File: src/rtl/types_pkg.sv
// Shared types for the iterative multiply/divide unit.
package types_pkg;
   localparam int XLEN = 32;

   typedef enum logic [1:0] {
      OP_MULTU = 2'b00,
      OP_MULT  = 2'b01,
      OP_DIVU  = 2'b10,
      OP_DIV   = 2'b11
   } md_op_t;

   typedef enum logic [1:0] {
      MD_IDLE,
      MD_RUN,
      MD_FIX
   } md_state_t;
endpackage

File: src/rtl/md_iter_core.sv
// Unsigned iteration datapath: one shift-add multiply or restoring
// shift-subtract divide step per enabled cycle on a 2*XLEN working register.
module md_iter_core #(
   parameter int XLEN = 32
) (
   input  logic              clk,
   input  logic              rst,
   input  logic              load,
   input  logic              step,
   input  logic              is_div,
   input  logic [XLEN-1:0]   a,
   input  logic [XLEN-1:0]   b,
   output logic [2*XLEN-1:0] acc
);
   logic [XLEN-1:0] b_q;
   logic [XLEN:0]   add_sum;
   logic [XLEN:0]   rem_sh;
   logic [XLEN:0]   sub_diff;

   // Multiply keeps the multiplier in the low half and shifts right;
   // divide keeps {remainder, quotient} and shifts left.
   always_comb begin
      add_sum  = {1'b0, acc[2*XLEN-1:XLEN]} + {1'b0, b_q};
      rem_sh   = acc[2*XLEN-1:XLEN-1];
      sub_diff = rem_sh - {1'b0, b_q};
   end

   always_ff @(posedge clk) begin
      if (rst) begin
         acc <= '0;
         b_q <= '0;
      end else if (load) begin
         acc <= {{XLEN{1'b0}}, a};
         b_q <= b;
      end else if (step) begin
         if (is_div) begin
            // Top bit of the difference is the borrow: restore on borrow.
            if (!sub_diff[XLEN])
               acc <= {sub_diff[XLEN-1:0], acc[XLEN-2:0], 1'b1};
            else
               acc <= {acc[2*XLEN-2:0], 1'b0};
         end else begin
            if (acc[0])
               acc <= {add_sum, acc[XLEN-1:1]};
            else
               acc <= {1'b0, acc[2*XLEN-1:1]};
         end
      end
   end
endmodule

File: src/rtl/mul_div_unit.sv
// Multi-cycle MULT/MULTU/DIV/DIVU unit with HI/LO registers.
// Signed operation support is built only when MUL_DIV_SIGNED_EN is defined.
module mul_div_unit
   import types_pkg::*;
#(
   parameter int XLEN = types_pkg::XLEN
) (
   input  logic            clk,
   input  logic            rst,
   input  logic            start,
   input  md_op_t          op,
   input  logic [XLEN-1:0] operand_a,
   input  logic [XLEN-1:0] operand_b,
   input  logic            hi_we,
   input  logic            lo_we,
   output logic            busy,
   output logic            done,
   output logic            div_by_zero,
   output logic [XLEN-1:0] hi,
   output logic [XLEN-1:0] lo
);
   localparam int CW = $clog2(XLEN);

   md_state_t        state_q, state_d;
   logic [CW-1:0]    count_q;
   logic             is_div_q, div0_q;
   logic             load, step, fix;
   logic             start_div;
   logic [2*XLEN-1:0] acc;
   logic [XLEN-1:0]  a_mag, b_mag, hi_fix, lo_fix;

   assign start_div = (op == OP_DIVU) || (op == OP_DIV);
   assign busy      = (state_q != MD_IDLE);

`ifdef MUL_DIV_SIGNED_EN
   logic op_signed, neg_q_q, neg_r_q;
   assign op_signed = (op == OP_MULT) || (op == OP_DIV);
   assign a_mag = (op_signed && operand_a[XLEN-1]) ? -operand_a : operand_a;
   assign b_mag = (op_signed && operand_b[XLEN-1]) ? -operand_b : operand_b;
`else
   assign a_mag = operand_a;
   assign b_mag = operand_b;
`endif

   md_iter_core #(.XLEN(XLEN)) u_core (
      .clk    (clk),
      .rst    (rst),
      .load   (load),
      .step   (step),
      .is_div (is_div_q),
      .a      (a_mag),
      .b      (b_mag),
      .acc    (acc)
   );

   always_comb begin
      hi_fix = acc[2*XLEN-1:XLEN];
      lo_fix = acc[XLEN-1:0];
`ifdef MUL_DIV_SIGNED_EN
      if (is_div_q) begin
         if (neg_q_q) lo_fix = -acc[XLEN-1:0];
         if (neg_r_q) hi_fix = -acc[2*XLEN-1:XLEN];
      end else if (neg_q_q) begin
         {hi_fix, lo_fix} = -acc;
      end
`endif
      // Remainder already equals the dividend here; only the quotient is forced.
      if (div0_q) lo_fix = '1;
   end

   always_comb begin
      state_d = state_q;
      load    = 1'b0;
      step    = 1'b0;
      fix     = 1'b0;
      case (state_q)
         MD_IDLE: if (start) begin
            load    = 1'b1;
            state_d = MD_RUN;
         end
         MD_RUN: begin
            step = 1'b1;
            if (count_q == CW'(XLEN-1)) state_d = MD_FIX;
         end
         MD_FIX: begin
            fix     = 1'b1;
            state_d = MD_IDLE;
         end
         default: state_d = MD_IDLE;
      endcase
   end

   always_ff @(posedge clk) begin
      if (rst) begin
         state_q     <= MD_IDLE;
         count_q     <= '0;
         is_div_q    <= 1'b0;
         div0_q      <= 1'b0;
         done        <= 1'b0;
         div_by_zero <= 1'b0;
         hi          <= '0;
         lo          <= '0;
`ifdef MUL_DIV_SIGNED_EN
         neg_q_q     <= 1'b0;
         neg_r_q     <= 1'b0;
`endif
      end else begin
         state_q     <= state_d;
         done        <= fix;
         div_by_zero <= fix & div0_q;
         if (load) begin
            count_q  <= '0;
            is_div_q <= start_div;
            div0_q   <= start_div && (operand_b == '0);
`ifdef MUL_DIV_SIGNED_EN
            neg_q_q  <= op_signed && (operand_a[XLEN-1] ^ operand_b[XLEN-1]);
            neg_r_q  <= op_signed && operand_a[XLEN-1];
`endif
         end else if (step) begin
            count_q <= count_q + 1'b1;
         end
         if (fix) begin
            hi <= hi_fix;
            lo <= lo_fix;
         end else if (state_q == MD_IDLE && !start) begin
            if (hi_we) hi <= operand_a;
            if (lo_we) lo <= operand_a;
         end
      end
   end
endmodule
File: config.mk
export PLATFORM = ihp-sg13g2
export DESIGN_NAME = mul_div_unit
export DESIGN_NICKNAME = d
export VERILOG_FILES = /design/src/rtl/types_pkg.sv /design/src/rtl/md_iter_core.sv /design/src/rtl/mul_div_unit.sv
export SDC_FILE = /design/constraint.sdc
export NUM_CORES = 1
export LEC_CHECK = 0
export BUFFER_PORTS_ARGS = -buffer_cell sg13g2_buf_4
export CAP_MARGIN = 30
export CORE_MARGIN = 20
export CORE_UTILIZATION = 50
export DETAILED_ROUTE_END_ITERATION = 8
export PLACE_DENSITY = 0.81
export REMOVE_ABC_BUFFERS = 1
export SETUP_SLACK_MARGIN = 0.5
export SKIP_LAST_GASP = 1
export SYNTH_ARGS = -nofsm -noshare
export SYNTH_HDL_FRONTEND = slang
export SYNTH_SLANG_ARGS = --single-unit
File: constraint.sdc
create_clock -name clk -period 7.7 [get_ports clk]
set_clock_uncertainty 0.1 [all_clocks]
set_input_delay 1.54 -clock clk [delete_from_list [all_inputs] [get_ports clk]]
set_output_delay 1.54 -clock clk [all_outputs]
set_load 0.005 [all_outputs]
File: ihp-sg13g2_excerpts/config.mk
# From ihp-sg13g2/config.mk (excerpt)
# The design's config.mk overrides what is set with ?=.
export DONT_USE_CELLS += \
sg13g2_lgcp_1 \
sg13g2_sighold \
sg13g2_slgcp_1 \
sg13g2_dfrbp_2
export IO_PLACER_V ?= Metal2
export IO_PLACER_H ?= Metal3
export MIN_ROUTING_LAYER    ?= Metal2
export MAX_ROUTING_LAYER    ?= Metal5
File: ihp-sg13g2_excerpts/tech.lef
# From ihp-sg13g2/lef/sg13g2_tech.lef (excerpt)
LAYER Metal2
  TYPE ROUTING ;
  DIRECTION VERTICAL ;
  PITCH 0.48 ;
  WIDTH 0.20 ;
END Metal2
LAYER Metal3
  TYPE ROUTING ;
  DIRECTION HORIZONTAL ;
  PITCH 0.42 ;
  WIDTH 0.20 ;
END Metal3
LAYER Metal4
  TYPE ROUTING ;
  DIRECTION VERTICAL ;
  PITCH 0.48 ;
  WIDTH 0.20 ;
END Metal4
LAYER Metal5
  TYPE ROUTING ;
  DIRECTION HORIZONTAL ;
  PITCH 0.42 ;
  WIDTH 0.20 ;
END Metal5
# From ihp-sg13g2/lef/sg13g2_stdcell.lef (excerpt)
SITE CoreSite
  CLASS CORE ;
  SIZE 0.48 BY 3.78 ;
END CoreSite
File: ihp-sg13g2_excerpts/setRC.tcl
# From ihp-sg13g2/setRC.tcl (excerpt)
# Resistance in kohm and capacitance in pF, per um of wire. Final timing uses extracted values instead.
set_layer_rc -layer Metal2 -resistance 2.53519E-03 -capacitance 1.69121E-04
set_layer_rc -layer Metal3 -resistance 1.54329E-03 -capacitance 1.82832E-04
set_layer_rc -layer Metal4 -resistance 6.31424E-04 -capacitance 1.66454E-04
set_layer_rc -layer Metal5 -resistance 6.84051E-04 -capacitance 8.57431E-05
set_wire_rc -signal -resistance 2.07259E-03 -capacitance 1.73072E-04
set_wire_rc -clock -resistance 2.48603E-03 -capacitance 1.44812E-04
File: ihp-sg13g2_excerpts/cells.lib
/* An excerpt, not the whole library; the values are those that the flow read. It holds, for a
   selection of cell families, the type with the most total area after synthesis of the first run.
   It also covers part of the worst setup path after layout of the first run. Delay tables are given
   for some arcs of that path, cut to the rows and columns near its slews and loads. Where several
   tables fit an arc's edges, the slowest sets its delay; tables that set no delay on this path are
   left out. Other cells, attributes and tables are omitted. */
/* ihp-sg13g2/lib/sg13g2_stdcell_typ_1p20V_25C.lib */
library (sg13g2_stdcell_typ_1p20V_25C) {
  delay_model : table_lookup;
  capacitive_load_unit (1,pf);
  leakage_power_unit : "1pW";
  time_unit : "1ns";
  voltage_unit : "1V";
  nom_temperature : 25;
  nom_voltage : 1.2;
  operating_conditions (sg13g2_stdcell_typ_1p20V_25C) {
    process : 1;
    temperature : 25;
    voltage : 1.2;
  }
  lu_table_template (TIMING_DELAY_7x7ds1) {
    variable_1 : input_net_transition;
    variable_2 : total_output_net_capacitance;
  }
  cell (sg13g2_a21oi_1) {
    area : 9.072;
    cell_leakage_power : 114.477;
    pin (Y) {
      direction : "output";
      function : "!((A1*A2)+B1)";
      max_capacitance : 0.3;
    }
    pin (A1) {
      direction : "input";
      capacitance : 0.00301392;
    }
    pin (A2) {
      direction : "input";
      capacitance : 0.00304949;
    }
    pin (B1) {
      direction : "input";
      capacitance : 0.00287829;
    }
  }
  cell (sg13g2_a221oi_1) {
    area : 14.5152;
    pin (Y) {
      direction : "output";
      function : "!((A1*A2)+(B1*B2)+C1)";
      max_capacitance : 0.3;
      timing () {
        related_pin : "B1";
        timing_sense : negative_unate;
        timing_type : combinational;
        when : "(A1 * !A2 * B2 * !C1)";
        cell_fall (TIMING_DELAY_7x7ds1) {
          index_1 ("0.0186, 0.0966, 0.174");
          index_2 ("0.001, 0.0234");
          values ( \
            "0.0456987, 0.140543", \
            "0.0772352, 0.182867", \
            "0.0973099, 0.22022" \
          );
        }
      }
    }
    pin (A1) {
      direction : "input";
      capacitance : 0.00296655;
    }
    pin (A2) {
      direction : "input";
      capacitance : 0.00300247;
    }
    pin (B1) {
      direction : "input";
      capacitance : 0.00292453;
    }
    pin (B2) {
      direction : "input";
      capacitance : 0.00302059;
    }
    pin (C1) {
      direction : "input";
      capacitance : 0.0028559;
    }
  }
  cell (sg13g2_dfrbpq_1) {
    area : 48.9888;
    cell_leakage_power : 510.516;
    pin (Q) {
      direction : "output";
      function : "IQ";
      max_capacitance : 0.3;
      timing () {
        related_pin : "CLK";
        timing_sense : non_unate;
        timing_type : rising_edge;
        cell_fall (TIMING_DELAY_7x7ds1) {
          index_1 ("0.0186, 0.0966, 0.174");
          index_2 ("0.039, 0.0648");
          values ( \
            "0.243731, 0.300859", \
            "0.281603, 0.338701", \
            "0.306819, 0.363899" \
          );
        }
      }
    }
    pin (CLK) {
      direction : "input";
      capacitance : 0.00276968;
    }
    pin (D) {
      direction : "input";
      capacitance : 0.00141962;
    }
    pin (RESET_B) {
      direction : "input";
      capacitance : 0.00508666;
    }
    ff (IQ,IQN) {
      clear : "RESET_B'";
      clocked_on : "CLK";
      next_state : "D";
    }
  }
  cell (sg13g2_inv_1) {
    area : 5.4432;
    pin (Y) {
      direction : "output";
      function : "!(A)";
      max_capacitance : 0.3;
      timing () {
        related_pin : "A";
        timing_sense : negative_unate;
        timing_type : combinational;
        cell_rise (TIMING_DELAY_7x7ds1) {
          index_1 ("0.0966, 0.174");
          index_2 ("0.001, 0.0234, 0.039");
          values ( \
            "0.0398334, 0.127379, 0.172342", \
            "0.0494593, 0.16103, 0.211237" \
          );
        }
      }
    }
    pin (A) {
      direction : "input";
      capacitance : 0.00286745;
    }
  }
  cell (sg13g2_mux2_1) {
    area : 18.144;
    pin (X) {
      direction : "output";
      function : "(!S*A0)+(S*A1)";
      max_capacitance : 0.3;
      timing () {
        related_pin : "A0";
        timing_sense : positive_unate;
        timing_type : combinational;
        cell_fall (TIMING_DELAY_7x7ds1) {
          index_1 ("0.0186, 0.0966, 0.174");
          index_2 ("0.001, 0.0234, 0.039");
          values ( \
            "0.0971854, 0.171616, 0.209093", \
            "0.128783, 0.204304, 0.241968", \
            "0.152721, 0.23051, 0.268471" \
          );
        }
      }
    }
    pin (A0) {
      direction : "input";
      capacitance : 0.00278055;
    }
    pin (A1) {
      direction : "input";
      capacitance : 0.00288461;
    }
    pin (S) {
      direction : "input";
      capacitance : 0.00505031;
    }
  }
  cell (sg13g2_nand2_1) {
    area : 7.2576;
    cell_leakage_power : 81.2456;
    pin (Y) {
      direction : "output";
      function : "!(A*B)";
      max_capacitance : 0.3;
    }
    pin (A) {
      direction : "input";
      capacitance : 0.00288593;
    }
    pin (B) {
      direction : "input";
      capacitance : 0.00297812;
    }
  }
  cell (sg13g2_nor2_1) {
    area : 7.2576;
    cell_leakage_power : 82.9235;
    pin (Y) {
      direction : "output";
      function : "!(A+B)";
      max_capacitance : 0.3;
    }
    pin (A) {
      direction : "input";
      capacitance : 0.00304068;
    }
    pin (B) {
      direction : "input";
      capacitance : 0.00291906;
    }
  }
  cell (sg13g2_nor3_1) {
    area : 9.072;
    pin (Y) {
      direction : "output";
      function : "!(A+B+C)";
      max_capacitance : 0.3;
      timing () {
        related_pin : "A";
        timing_sense : negative_unate;
        timing_type : combinational;
        cell_fall (TIMING_DELAY_7x7ds1) {
          index_1 ("0.0966, 0.174");
          index_2 ("0.001, 0.0234");
          values ( \
            "0.0590057, 0.125673", \
            "0.0774816, 0.161785" \
          );
        }
      }
    }
    pin (A) {
      direction : "input";
      capacitance : 0.00301098;
    }
    pin (B) {
      direction : "input";
      capacitance : 0.00302226;
    }
    pin (C) {
      direction : "input";
      capacitance : 0.00289876;
    }
  }
  cell (sg13g2_o21ai_1) {
    area : 9.072;
    pin (Y) {
      direction : "output";
      function : "!((A1+A2)*B1)";
      max_capacitance : 0.3;
      timing () {
        related_pin : "A1";
        timing_sense : negative_unate;
        timing_type : combinational;
        cell_rise (TIMING_DELAY_7x7ds1) {
          index_1 ("0.0186, 0.0966, 0.174, 0.3294, 0.6408");
          index_2 ("0.001, 0.0234, 0.039, 0.0648");
          values ( \
            "0.0668415, 0.223627, 0.330984, 0.508018", \
            "0.0953483, 0.256032, 0.363672, 0.540956", \
            "0.113884, 0.283765, 0.391799, 0.569293", \
            "0.14018, 0.334521, 0.447091, 0.626565", \
            "0.177062, 0.419033, 0.545726, 0.737104" \
          );
        }
      }
    }
    pin (A1) {
      direction : "input";
      capacitance : 0.00337155;
    }
    pin (A2) {
      direction : "input";
      capacitance : 0.0033406;
    }
    pin (B1) {
      direction : "input";
      capacitance : 0.00320963;
    }
  }
  cell (sg13g2_xnor2_1) {
    area : 14.5152;
    cell_leakage_power : 194.767;
    pin (Y) {
      direction : "output";
      function : "!(A^B)";
      max_capacitance : 0.3;
    }
    pin (A) {
      direction : "input";
      capacitance : 0.00562179;
    }
    pin (B) {
      direction : "input";
      capacitance : 0.00508831;
    }
  }
}
Yosys cells after proc, flatten, opt, wreduce, memory -nomap -nowiden --
Index checks and enable logic that the tools add are counted.
Word-level totals: register bits 171, word-level logic and storage cells 56
Cells by class: add/subtract/negate cells 3, equality and inequality tests 7, multiplexer cells 19, bitwise gates (word level) 1, reduce and logical (&&, ||, !) cells 15
Operator list (number):
- two-way mux 32 bit | 9
- two-way mux 64 bit | 3
- adder 32 x 32 -> 33 bit | 1
- subtractor 33 x 32 -> 33 bit | 1
- logical NOT 32 bit | 1
- nonzero test 2 bit | 5
- equality test 2 bit (second input constant) | 3
- AND reduction 2 bit | 3
- adder 5 x 1 -> 5 bit (second input constant) | 1
- equality test 5 bit (second input constant) | 1
- two-way mux 1 bit | 4
- two-way mux 2 bit | 2
- != test 2 bit (second input constant) | 2
- one-hot mux 2 bit (2 select lines) | 1
- equality test 2 x 1 -> 1 bit (second input constant) | 1
- logical AND 1 bit | 2
- logical NOT 2 bit | 1
- OR reduction 2 bit | 1
- AND 1 bit | 1
- logical NOT 1 bit | 1
- logical OR 1 bit | 1

Longest topological paths before layout --
Gate-level depths: netlist of the first run.
word-level depth 5, depth in mapped cells 21, depth with buffers taken out 14

Hierarchy --
From an unflattened synthesis of the first run, not the netlist that was laid out.
Unflattened totals: cells, all modules 1757, area, all modules 24604.3 µm²
By module, submodules not included:
- md_iter_core | instances 1, cells an instance 1302, area an instance 16399.6 µm²
- mul_div_unit | instances 1, cells an instance 455, area an instance 8204.7 µm²

Worst setup path before layout of the first run --
OpenSTA, ideal clock, no wires.
kind input to register, from input start, to register u_core.acc[46], setup time 0.117 ns, data arrival time 2.383 ns, required time 7.483 ns, path slack 5.099 ns, cell stages on the path 10, buffers on the path 4, cell sequence nand2_1 buf_1 nand2b_1 buf_1 nor2_1 buf_1 buf_1 o21ai_1 a21oi_1 a21o_1
Between the ends: word-level cells in the longest chain between the ends 3
Ends and longest elaborated chain:
- from (decl) | line mul_div_unit.sv:10 | input logic start,
- two-way mux 1 bit | line mul_div_unit.sv:77 | MD_IDLE: if (start) begin
- two-way mux 1 bit | line mul_div_unit.sv:76 | case (state_q)
- OR reduction 2 bit (no source line)
- to (signal assigned) | line md_iter_core.sv:41 | acc <= {acc[2*XLEN-2:0], 1'b0};
- to (signal assigned) | line md_iter_core.sv:44 | acc <= {add_sum, acc[XLEN-1:1]};
- to (signal assigned) | line md_iter_core.sv:46 | acc <= {1'b0, acc[2*XLEN-1:1]};
- to (decl) | line md_iter_core.sv:13 | output logic [2*XLEN-1:0] acc
Every way passes these cells. A chain may end at the register's enable or synchronous reset.

Worst setup path after layout of the first run --
from register u_core.acc[35], to register u_core.acc[51]
Between the ends: word-level cells in the longest chain between the ends 3, elaborated cells between the ends (all ways) 5, those cells by class add/sub: 2; mux: 3
Ends and longest elaborated chain:
- from (signal assigned) | line md_iter_core.sv:33 | acc <= {{XLEN{1'b0}}, a};
- from (signal assigned) | line md_iter_core.sv:39 | acc <= {sub_diff[XLEN-1:0], acc[XLEN-2:0], 1'b1};
- from (signal assigned) | line md_iter_core.sv:41
- subtractor 33 x 32 -> 33 bit / adder 32 x 32 -> 33 bit (equally long branches) | line md_iter_core.sv:25, md_iter_core.sv:23
- two-way mux 64 bit (on tied branches) | line md_iter_core.sv:38, md_iter_core.sv:43
- two-way mux 64 bit (*) | line md_iter_core.sv:36 | if (is_div) begin
Every way passes the cells marked *; elsewhere a longest branch is shown, timed or not.

The excerpt's cells in the synthesized netlist of the first run --
Instances and area:
- dfrbpq_1 | number 171, area 8377.1 µm²
- a21oi_1 | number 197, area 1787.2 µm²
- nand2_1 | number 218, area 1582.2 µm²
- xnor2_1 | number 88, area 1277.3 µm²
- nor2_1 | number 156, area 1132.2 µm²
- nor3_1 | number 109, area 988.8 µm²
- o21ai_1 | number 94, area 852.8 µm²
- mux2_1 | number 34, area 616.9 µm²
- a221oi_1 | number 23, area 333.8 µm²
- inv_1 | number 47, area 255.8 µm²
- other types (29) | number 560, area 6038.4 µm²
- total | number 1697, area 23242.5 µm²

Cell delays on the worst setup path of the routed design of the first run --
With extracted wires. A load is pins plus wire; the timer also models wire resistance, so a delay can differ from the table's value at that load.
Start of the path: kind register to register, clock arrival at the launching flip-flop 0.3884 ns
Arc by arc:
- dfrbpq_1 | arc CLK -> Q, edge in and out rise -> fall, wire delay to the input 0.0000 ns, input transition 0.0292 ns, fanout 8, load 0.0446 pF, arc delay 0.2609 ns
- inv_1 | arc A -> Y, edge in and out fall -> rise, wire delay to the input 0.0008 ns, input transition 0.1415 ns, fanout 4, load 0.0213 pF, arc delay 0.1372 ns
- a221oi_1 | arc B1 -> Y, edge in and out rise -> fall, wire delay to the input 0.0002 ns, input transition 0.1196 ns, fanout 1, load 0.0041 pF, arc delay 0.0984 ns
- a221oi_1 | arc B2 -> Y, edge in and out fall -> rise, wire delay to the input 0.0000 ns, input transition 0.0816 ns, fanout 5, load 0.0310 pF, arc delay 0.3980 ns
- nor2_2 | arc B -> Y, edge in and out rise -> fall, wire delay to the input 0.0011 ns, input transition 0.4373 ns, fanout 2, load 0.0100 pF, arc delay 0.1070 ns
- o21ai_1 | arc A1 -> Y, edge in and out fall -> rise, wire delay to the input 0.0001 ns, input transition 0.0847 ns, fanout 4, load 0.0329 pF, arc delay 0.3161 ns
- a22oi_1 | arc A1 -> Y, edge in and out rise -> fall, wire delay to the input 0.0015 ns, input transition 0.3466 ns, fanout 7, load 0.0370 pF, arc delay 0.3529 ns
- o21ai_1 | arc A1 -> Y, edge in and out fall -> rise, wire delay to the input 0.0010 ns, input transition 0.2796 ns, fanout 1, load 0.0055 pF, arc delay 0.1692 ns
- and4_1 | arc B -> X, edge in and out rise -> rise, wire delay to the input 0.0000 ns, input transition 0.1360 ns, fanout 4, load 0.0150 pF, arc delay 0.2214 ns
- a22oi_1 | arc A1 -> Y, edge in and out rise -> fall, wire delay to the input 0.0001 ns, input transition 0.0842 ns, fanout 2, load 0.0104 pF, arc delay 0.1145 ns
- nor4_2 | arc C -> Y, edge in and out fall -> rise, wire delay to the input 0.0001 ns, input transition 0.0898 ns, fanout 3, load 0.0206 pF, arc delay 0.2314 ns
- buf_1 | arc A -> X, edge in and out rise -> rise, wire delay to the input 0.0002 ns, input transition 0.2262 ns, fanout 7, load 0.0476 pF, arc delay 0.2480 ns
- buf_1 | arc A -> X, edge in and out rise -> rise, wire delay to the input 0.0004 ns, input transition 0.1991 ns, fanout 8, load 0.0377 pF, arc delay 0.2153 ns
- buf_1 | arc A -> X, edge in and out rise -> rise, wire delay to the input 0.0004 ns, input transition 0.1595 ns, fanout 5, load 0.0300 pF, arc delay 0.1849 ns
- nor3_1 | arc A -> Y, edge in and out rise -> fall, wire delay to the input 0.0005 ns, input transition 0.1286 ns, fanout 1, load 0.0060 pF, arc delay 0.0831 ns
- xnor2_1 | arc B -> Y, edge in and out fall -> fall, wire delay to the input 0.0000 ns, input transition 0.0534 ns, fanout 1, load 0.0047 pF, arc delay 0.1015 ns
- mux2_1 | arc A0 -> X, edge in and out fall -> fall, wire delay to the input 0.0000 ns, input transition 0.0628 ns, fanout 1, load 0.0043 pF, arc delay 0.1262 ns
- o21ai_1 | arc A2 -> Y, edge in and out fall -> rise, wire delay to the input 0.0000 ns, input transition 0.0388 ns, fanout 1, load 0.0059 pF, arc delay 0.1007 ns
End of the path: data arrival time 3.8618 ns, required time 7.8119 ns, path slack 3.9501 ns

==> key figures, run 1 <==
Critical path
  – Crit. End Element: flop
  – Worst Setup Start Kind: flop
  – Max incr delay on CP: 0.40 ns
  – Worst setup startpoint: u_core.acc[35]$_SDFFE_PP0P_
  – Critical path arrival: 3.86 ns
  – Critical path fanouts, max: 8
  – Origin of the critical flop-to-flop path: u_core.acc[35]$_SDFFE_PP0P_
  – CP max-delay cell: a221oi_1
  – WP data required: 7.81 ns
  – CP Class: reg2reg
  – CP cell instances: inv_1 > a221oi_1 > a221oi_1 > nor2_2 > o21ai_1 > a22oi_1 > o21ai_1 > and4_1 > a22oi_1 > nor4_2 > buf_1 > buf_1 > buf_1 > nor3_1 > xnor2_1 > mux2_1 > o21ai_1

Logic synthesis
  – YS warnings: 1
  – Register area share after synthesis: 36.04%
  – Commonest cells post-synth: nand2_1, a21oi_1, dfrbpq_1
  – Ranking of synthesized cells by area: dfrbpq_1, a21oi_1, nand2_1, xnor2_1, nor2_1
  – Synth area leader: dfrbpq_1
  – Mapped Cells: 1697
  – Yosys cell types: 39
  – Most used DFF post-synth: dfrbpq_1
  – Yosys top cell area share: 36.04%
  – Avg Cell Area, Syn: 13.70 um2
  – Top-count cell post-synth: nand2_1
  – Flops & latches, synth: 171
  – Mapped Area: 23250 um2

Clock network
  – Post-CTS sizing: 0
  – Root buf cell: buf_8
  – CTS Buf Count: 49
  – Longest Clk Path Bufs: 3
  – CTS tree: built
  – # hold bufs at CTS: 0
  – Post-CTS setup buffer count: 0
  – Clock Sinks: 171
  – CTS H-tree depth: 5
  – Clock Latency Late Sink: 0.39 ns
  – Clock slew at reported path FFs: 0.03 ns

Cells and area
  – Fin nets: 2094
  – Antenna diode count: 0
  – Layout area overhead: 16.81%
  – Total area of sequential cells: 8377 um2
  – Area occupied by multi-input gates: 12500 um2
  – Fill cells: 2476
  – Share of post-route cells with drive strength above 1: 9.843%

Global route
  – Metal4 global-route usage: 0.5463%
  – GR Overflow Total: 0
  – GRT Total Usage: 10.63%
  – Antenna violations before repair: 0
  – Largest net degree at the start of global routing: 17
  – Number of global-route vias before repair: 12350
  – Grt Metal2 use: 26.72%
  – Metal3 usage: 16.43%
  – First-pass GRT wire length: 82860 um
  – Gr busiest metal: Metal2

Drt
  – WL per Instance: 26.58 um
  – DRT iter0 DRCs: 912
  – DR vias/cell: 6.302
  – Drt total wl: 54000 um
  – Final ANT Viol Nets: 0
  – Via count: 12810
  – DRC: 0
  – First-pass detailed-route iteration total: 5

Run
  – Max-Cap Viols: 0

Timing
  – Setup Total Neg Slack: 0 ns
  – Fmax: 266.7 MHz
  – Final period util: 48.70%
  – Max-fanout violation count: 1
  – Unrepaired setup endpoints after global routing: no
  – Max-Slew Margin vs Limit: 81.14%
  – Final worst setup slack: 3.950 ns
  – Worst-Margin Slew: 0.4730 ns
  – Final Slew Violations: 0
  – Fin crit period: 3.750 ns
  – Final setup violation count: 0
  – Final Hold Viols: 0

Placed design
  – Routability congestion estimate from global placement: 0.5349
  – HPWL after DPL: 43000 um
  – IO buf count: 136
  – Pre-CTS setup slack: 4.057 ns

Power
  – Net Switching: 522.2 uW
  – Total power: 2529 uW
  – Logic pwr share: 12.6%
  – P_int: 2005 uW
  – Leak: 1.295 uW
  – Worst vdd ir: 2.290 mV
  – Reg power frac: 50.6%
  – Pwr Density: 93.12 nW/um2
  – Clk pwr share: 36.8%
  – Switching part of the total: 20.65%

Floorplan
  – Io pins: 138
  – Number of well taps: 0
  – Die Y: 255.6 um
  – Die ar.: 65340 um2
  – Die X: 255.6 um
  – Core area: 45520 um2
  – Starting Density: 51.07%
  – Cell Rows: 56

Worst hold path
  – Hold Crit Start: hi[11]$_SDFFE_PP0P_
  – Worst Hold Class: reg2reg

Run status
  – Failing checks: fanout limit
  – Outcome: complete, but fails checks
==> sequential cells by signal, summed over array words and instances, names as in the netlist <==
signal / flops
count_q: 5
hi: 32
is_div_q: 1
div0_q: 1
done: 1
lo: 32
div_by_zero: 1
u_core.b_q: 32
state_q: 2
u_core.acc: 64
==> through the flow <==
step,cells,cell area [um2],hold WS (ns),utilization [%]
finish,2032,27150,0.1941,59.65
global route,2032,27150,0.2073,59.65
CTS,2032,27150,0.1962,59.65
detailed placement,1972,25590,0.1889,56.22
global placement,1972,25590,0.1869,56.22
floorplan,1668,22400,0.1741,-
==> cell type report <==
type / count / area share, %
inverter: 50 / 1.036
sequential: 171 / 30.85
multi-input combinational: 1276 / 46.02
clock inverter: 11 / 0.2205
clock buffer: 49 / 5.539
tie: 171 / 4.570
timing repair buffer: 304 / 11.76
==> final timing paths <==
path	endpoint	slack [ns]	cells after the start
worst max-delay path	u_core.acc[51]$_SDFFE_PP0P_	3.95	17
worst min register to register	hi[11]$_SDFFE_PP0P_	0.19	2
worst max register to register	u_core.acc[51]$_SDFFE_PP0P_	3.95	17
worst min-delay path	hi[11]$_SDFFE_PP0P_	0.19	2
==> logic make-up (layout without fill, tap and decap cells) <==
logic type / after synthesis / count (layout) / share of synthesized area, %
other cells: 1 / 171 / 0.03123
simple gates: 690 / 690 / 25.17
mux: 34 / 34 / 2.654
compound gates: 441 / 441 / 19.00
flops: 171 / 171 / 36.04
buf+inv: 249 / 414 / 10.17
xor+xnor: 111 / 111 / 6.932
==> placed cells by master, fill, tap and decap left out, types with 88 or more instances in the layout <==
master | Yosys | final
a22oi_1 | 94 | 94
xnor2_1 | 88 | 88
nor3_1 | 109 | 109
nor2_1 | 156 | 156
buf_1 | 128 | 168
a21oi_1 | 197 | 197
buf_4 | 19 | 136
dfrbpq_1 | 171 | 171
nand2_1 | 218 | 218
tiehi | 1 | 171
o21ai_1 | 94 | 94
==> metal layers <==
metal	share of wire (%)	routed length (um)
Metal2	50	27170
Metal3	43	23290
Metal4	6.4	3482
Metal5	0.10	56
==> power by group through the flow <==
| stage | clock network, uW | registers (uW) | logic [uW] |
|---|---|---|---|
| CTS | 932 | 1280 | 313 |
| detailed placement | 0 | 1290 | 310 |
| floorplan | 0 | 1290 | 181 |
| global placement | 0 | 1290 | 302 |
| global route | 976 | 1280 | 348 |
| finish | 931 | 1280 | 317 |
==> worst max-delay path, delay by kind of cell, from the launching register on <==
kind            cells  cell delay (ns)
mux                 1             0.13
flops               1             0.26
buf+inv             4             0.79
compound gates      7             1.55
xor+xnor            1             0.10
simple gates        4             0.64
Note: power is estimated with default switching activity, not from simulation.
==> run 2: changes to the inputs <==
Settings changed: PLACE_DENSITY 0.81 to 0.84.
Clock period 7.7 ns to 3.4 ns, I/O delays scaled along.
==> run 2 against run 1 <==
The flow still finishes with violations (fanout limit); combinational power grew 140%; critical path depth grew 1; sequential share of layout area shrank 0.33 points; highest routed layer unchanged.
==> key figures, run 2 (same netlist as run 1, synthesis figures left out) <==
Run status
  – Outcome: complete, but fails checks
  – Failing checks: fanout limit

Cells and area
  – Total area of sequential cells: 8379 um2
  – Max reg flops: 64
  – Fill cells: 2415
  – Final Util: 60.31%
  – Antenna diode count: 0
  – Largest register by flop count: u_core.acc
  – Fin nets: 2119
  – Commonest non-fill, non-tap cells in the layout: nand2_1, a21oi_1, buf_1
  – Share of post-route cells with drive strength above 1: 10.89%
  – Layout area overhead: 18.09%
  – Most common cell after layout, fill and taps aside: nand2_1
  – Area occupied by multi-input gates: 12520 um2

Clock network
  – CTS tree: built
  – Root buf cell: buf_8
  – CTS H-tree depth: 5
  – # hold bufs at CTS: 0
  – Clock Latency Late Sink: 0.38 ns
  – Longest Clk Path Bufs: 3
  – CTS Buf Count: 49
  – Clock slew at reported path FFs: 0.03 ns
  – Clock Sinks: 171

Floorplan
  – Core area: 45520 um2
  – Cell Rows: 56
  – Die Y: 255.6 um
  – Starting Density: 51.07%
  – Io pins: 138
  – Die X: 255.6 um
  – Die ar.: 65340 um2
  – Number of well taps: 0

Global route
  – Largest net degree at the start of global routing: 17
  – First-pass GRT wire length: 85950 um
  – Antenna violations before repair: 0
  – Number of global-route vias before repair: 12620
  – GR Overflow Total: 0
  – GRT Total Usage: 11.06%

Drt
  – DR vias/cell: 6.443
  – DRC: 0
  – Final ANT Viol Nets: 0
  – Via count: 13250
  – DRT iter0 DRCs: 802
  – WL per Instance: 27.01 um
  – Drt total wl: 55560 um
  – First-pass detailed-route iteration total: 5

Timing
  – Setup Total Neg Slack: 0 ns
  – Final period util: 79.86%
  – Fin crit period: 2.715 ns
  – Final Hold Viols: 0
  – Hold_ws: 0.1994 ns
  – Final setup violation count: 0
  – Fmax: 368.3 MHz
  – Worst-Margin Slew: 0.5548 ns
  – Max-fanout violation count: 1
  – Unrepaired setup endpoints after global routing: no
  – Final Slew Violations: 0
  – Final worst setup slack: 0.6849 ns
  – Max-Slew Margin vs Limit: 77.87%

Placed design
  – HPWL after DPL: 43520 um
  – Pre-CTS setup slack: 0.4635 ns
  – Routability congestion estimate from global placement: 0.5469
  – IO buf count: 136

Critical path
  – Critical path fanouts, max: 8
  – Critical path arrival: 2.86 ns
  – Worst Setup Start Kind: flop
  – CP max-delay cell: dfrbpq_1
  – CP Class: reg2reg
  – Top cell family by delay on the critical path: simple AND/OR/NAND/NOR gates
  – CP cell instances: nand2b_2 > o21ai_1 > nand4_1 > a221oi_1 > buf_2 > and2_1 > a22oi_1 > buf_4 > o21ai_1 > and4_1 > a22oi_1 > nor4_2 > buf_8 > buf_2 > nor2_2 > xnor2_1 > a221oi_1 > and2_1
  – Max incr delay on CP: 0.27 ns
  – Worst path bufs/invs: 4
  – Crit. End Element: flop
  – WP data required: 3.55 ns

Run
  – Max-Cap Viols: 0

Power
  – Leak: 1.290 uW
  – Worst vdd ir: 6.433 mV
  – Pwr Density: 209.8 nW/um2

Worst hold path
  – Worst Hold Class: reg2reg
[run 2: changes by cell type in the layout (fill, tap and decap cells not counted)]
| cell | change |
|---|---|
| nor4_2 | +2 |
| a21oi_1 | -1 |
| buf_4 | +4 |
| dfrbpq_2 | +1 |
| buf_1 | +5 |
| nor4_1 | -2 |
| dfrbpq_1 | -1 |
| a21oi_2 | +1 |
| buf_8 | +2 |
| buf_2 | +14 |
[run 2: cell type report]
| cell class | instances | share of cell area, % |
|---|---|---|
| tie | 171 | 4.521 |
| sequential | 171 | 30.52 |
| clock buffer | 49 | 5.479 |
| clock inverter | 11 | 0.2181 |
| multi-input combinational | 1276 | 45.62 |
| inverter | 50 | 1.024 |
| timing repair buffer | 329 | 12.61 |
[run 2: metal layers]
| metal | wire length (um) | vias up | share of wire [%] | track usage (%) |
|---|---|---|---|---|
| Metal4 | 4528 | 11 | 8.1 | 0.5396 |
| Metal3 | 23840 | 708 | 43 | 16.96 |
| Metal1 | - | 6477 | - | - |
| Metal2 | 27080 | 6057 | 49 | 27.99 |
| Metal5 | 116 | - | 0.21 | 0 |
[run 2: where the power goes]
group / switching (uW) / total, uW / internal, uW
sequential: 62.2 / 2900 / 2840
combinational: 434 / 749 / 315
clock: 705 / 2110 / 1410
[run 2: final timing paths]
path | start | end | slack (ns) | depth (start not counted)
worst max-delay path | u_core.acc[43]$_SDFFE_PP0P_ | u_core.acc[60]$_SDFFE_PP0P_ | 0.68 | 18
worst min-delay path | hi[12]$_SDFFE_PP0P_ | hi[12]$_SDFFE_PP0P_ | 0.20 | 2
worst max register to register | u_core.acc[43]$_SDFFE_PP0P_ | u_core.acc[60]$_SDFFE_PP0P_ | 0.68 | 18
worst min register to register | hi[12]$_SDFFE_PP0P_ | hi[12]$_SDFFE_PP0P_ | 0.20 | 2
[run 2: through the flow]
step / power, uW / cell area [um2] / std cells
after floorplan: 3336 / 22400 / 1668
after global placement: 3607 / 25680 / 1982
after detailed placement: 3632 / 25680 / 1982
after CTS: 5738 / 27270 / 2043
after global routing: 5934 / 27450 / 2057
final: 5761 / 27450 / 2057
[run 2: worst register-to-register path, stage delays in order (launching register included)]
cell and delay, ns:
dfrbpq_1 0.27, nand2b_2 0.17, o21ai_1 0.07, nand4_1 0.14, a221oi_1 0.18, buf_2 0.14
and2_1 0.12, a22oi_1 0.08, buf_4 0.10, o21ai_1 0.10, and4_1 0.22, a22oi_1 0.12
nor4_2 0.14, buf_8 0.13, buf_2 0.10, nor2_2 0.04, xnor2_1 0.09, a221oi_1 0.14
and2_1 0.13
[run 2: repair_timing]
item / 4_1_cts / 5_1_grt
endpoints found under the setup margin: 2 / 29
resized for setup: 1 / 15
hold endpoints to repair: 0 / 0
setup buffers: 1 / 14
pin swaps: 2 / 14
cloned: 0 / 0
==> run 3: changes to the inputs <==
Settings changed: PLACE_DENSITY 0.84 to 0.81.
Clock period 3.4 ns to 2.63 ns, I/O delays scaled along.
==> run 3 against run 2 <==
The run ends with fanout limit, setup timing unresolved; via count rose by 4.2%; highest routed layer unchanged; critical endpoint is now u_core.acc[33]$_SDFFE_PP0P_; combinational power is 44% higher; worst setup slack worse by 0.87 ns; first-iteration DRC count is 30% higher; worst hold slack got worse by 0.0012 ns.
==> key figures, run 3 (same netlist as run 1, synthesis figures left out) <==
Run status
  – Outcome: complete, but fails checks
  – Failing checks: fanout limit, setup timing

Global route
  – GR Overflow Total: 0
  – Number of global-route vias before repair: 13040
  – Largest net degree at the start of global routing: 17
  – First-pass GRT wire length: 89730 um
  – Antenna violations before repair: 0
  – GRT Total Usage: 11.60%

Timing
  – Final Hold Viols: 0
  – Final Slew Violations: 0
  – Worst-Margin Slew: 0.5312 ns
  – Max-Slew Margin vs Limit: 78.81%
  – Unrepaired setup endpoints after global routing: yes
  – Final setup violation count: 29
  – Final worst setup slack: -0.1891 ns
  – Max-fanout violation count: 1
  – Fmax: 354.7 MHz
  – Final period util: 107.2%
  – Fin crit period: 2.819 ns

Drt
  – WL per Instance: 27.06 um
  – Final ANT Viol Nets: 0
  – Via count: 13810
  – DRC: 0
  – First-pass detailed-route iteration total: 5
  – DRT iter0 DRCs: 1041
  – Drt total wl: 58990 um
  – DR vias/cell: 6.333

Clock network
  – Longest Clk Path Bufs: 3
  – CTS H-tree depth: 5
  – Root buf cell: buf_8
  – CTS Buf Count: 49
  – CTS tree: built
  – Clock Latency Late Sink: 0.37 ns
  – # hold bufs at CTS: 0
  – Clock Sinks: 171
  – Clock slew at reported path FFs: 0.03 ns

Critical path
  – WP data required: 2.77 ns
  – Worst Setup Start Kind: flop
  – Crit. End Element: flop
  – Critical path fanouts, max: 5
  – Origin of the critical flop-to-flop path: u_core.b_q[0]$_SDFFE_PP0P_
  – FF-to-FF setup slack: -0.19 ns
  – Worst setup startpoint: u_core.b_q[0]$_SDFFE_PP0P_
  – Worst path most repeated cell: buf_1
  – CP max-delay cell: dfrbpq_1
  – Critical path arrival: 2.96 ns
  – CP Class: reg2reg
  – Max incr delay on CP: 0.20 ns

Placed design
  – HPWL after DPL: 45200 um
  – Routability congestion estimate from global placement: 0.5285
  – Pre-CTS setup slack: -0.1230 ns
  – IO buf count: 136

Cells and area
  – Fin nets: 2242
  – Layout area overhead: 23.33%
  – Max reg flops: 64
  – Final Util: 62.98%
  – Antenna diode count: 0
  – Largest register by flop count: u_core.acc
  – Share of post-route cells with drive strength above 1: 12.84%
  – Commonest non-fill, non-tap cells in the layout: buf_1, nand2_1, a21oi_1
  – Most common cell after layout, fill and taps aside: buf_1

Floorplan
  – Number of well taps: 0
  – Core area: 45520 um2
  – Die Y: 255.6 um
  – Starting Density: 51.07%
  – Die ar.: 65340 um2
  – Io pins: 138
  – Cell Rows: 56
  – Die X: 255.6 um

Run
  – Max-Cap Viols: 0

Power
  – Leak: 1.236 uW
  – Worst vdd ir: 9.384 mV
  – Pwr Density: 263.6 nW/um2

Worst hold path
  – Worst Hold Class: reg2reg
  – Hold Crit Start: hi[13]$_SDFFE_PP0P_
run 3: cell types whose count changed in the layout (fill, tap and decap cells not counted), sizes merged:
cell	before	now
buf	378	501
run 3: layer usage:
metal   GRT usage, %  vias up  wire length (um)
Metal2         30.34     6300             29630
Metal3         17.18      773             24530
Metal1             -     6728                 -
Metal4        0.3198        6              4806
Metal5       0.01585        -                19
run 3: layout make-up:
class / instances / area (um2)
clock buffers: 49 / 1504
clock inverters: 11 / 59.88
fillers: 2328 / 16850
inverters: 50 / 281.2
multi-input cells: 1276 / 12670
flip-flops and latches: 171 / 8390
tie cells: 171 / 1241
repair buffers: 452 / 4527
run 3: critical path, delay by kind of cell (launching register included):
| family | cells | cell delay (ns) |
|---|---|---|
| AOI/OAI and AO/OA | 3 | 0.34 |
| DFF | 1 | 0.20 |
| buffers and inverters | 23 | 1.72 |
| xor gates and xnor gates | 2 | 0.22 |
| and+or+nand+nor | 2 | 0.12 |
run 3: final timing paths:
check,depth (start not counted),to
setup / recovery,30,u_core.acc[33]$_SDFFE_PP0P_
hold / removal,2,hi[13]$_SDFFE_PP0P_
hold reg to reg,2,hi[13]$_SDFFE_PP0P_
setup reg to reg,30,u_core.acc[33]$_SDFFE_PP0P_
run 3: stage by stage:
| stage | power, uW | cell area (um2) | hold WS (ns) | TNS (ns) | instances |
|---|---|---|---|---|---|
| after floorplan | 4312 | 22400 | 0.1741 | -7.941 | 1668 |
| after global placement | 4706 | 26350 | 0.1872 | 0 | 2064 |
| after detailed placement | 4741 | 26350 | 0.1898 | -1.376 | 2064 |
| after CTS | 7518 | 28470 | 0.1992 | 0 | 2164 |
| after global routing | 7786 | 28670 | 0.2015 | -5.837 | 2180 |
| final | 7556 | 28670 | 0.1982 | -2.269 | 2180 |
run 3: report_power, final:
part	internal [uW]	switching, uW	total, uW
registers	3670	70.9	3740
clock network	1820	919	2740
logic	471	607	1080
run 3: what timing repair did:
item                                    4_1_cts  5_1_grt
endpoints found under the setup margin       33       33
setup buffers                                40       16
resized for setup                            43       24
pin swaps                                    52       26
gates cloned                                  0        0
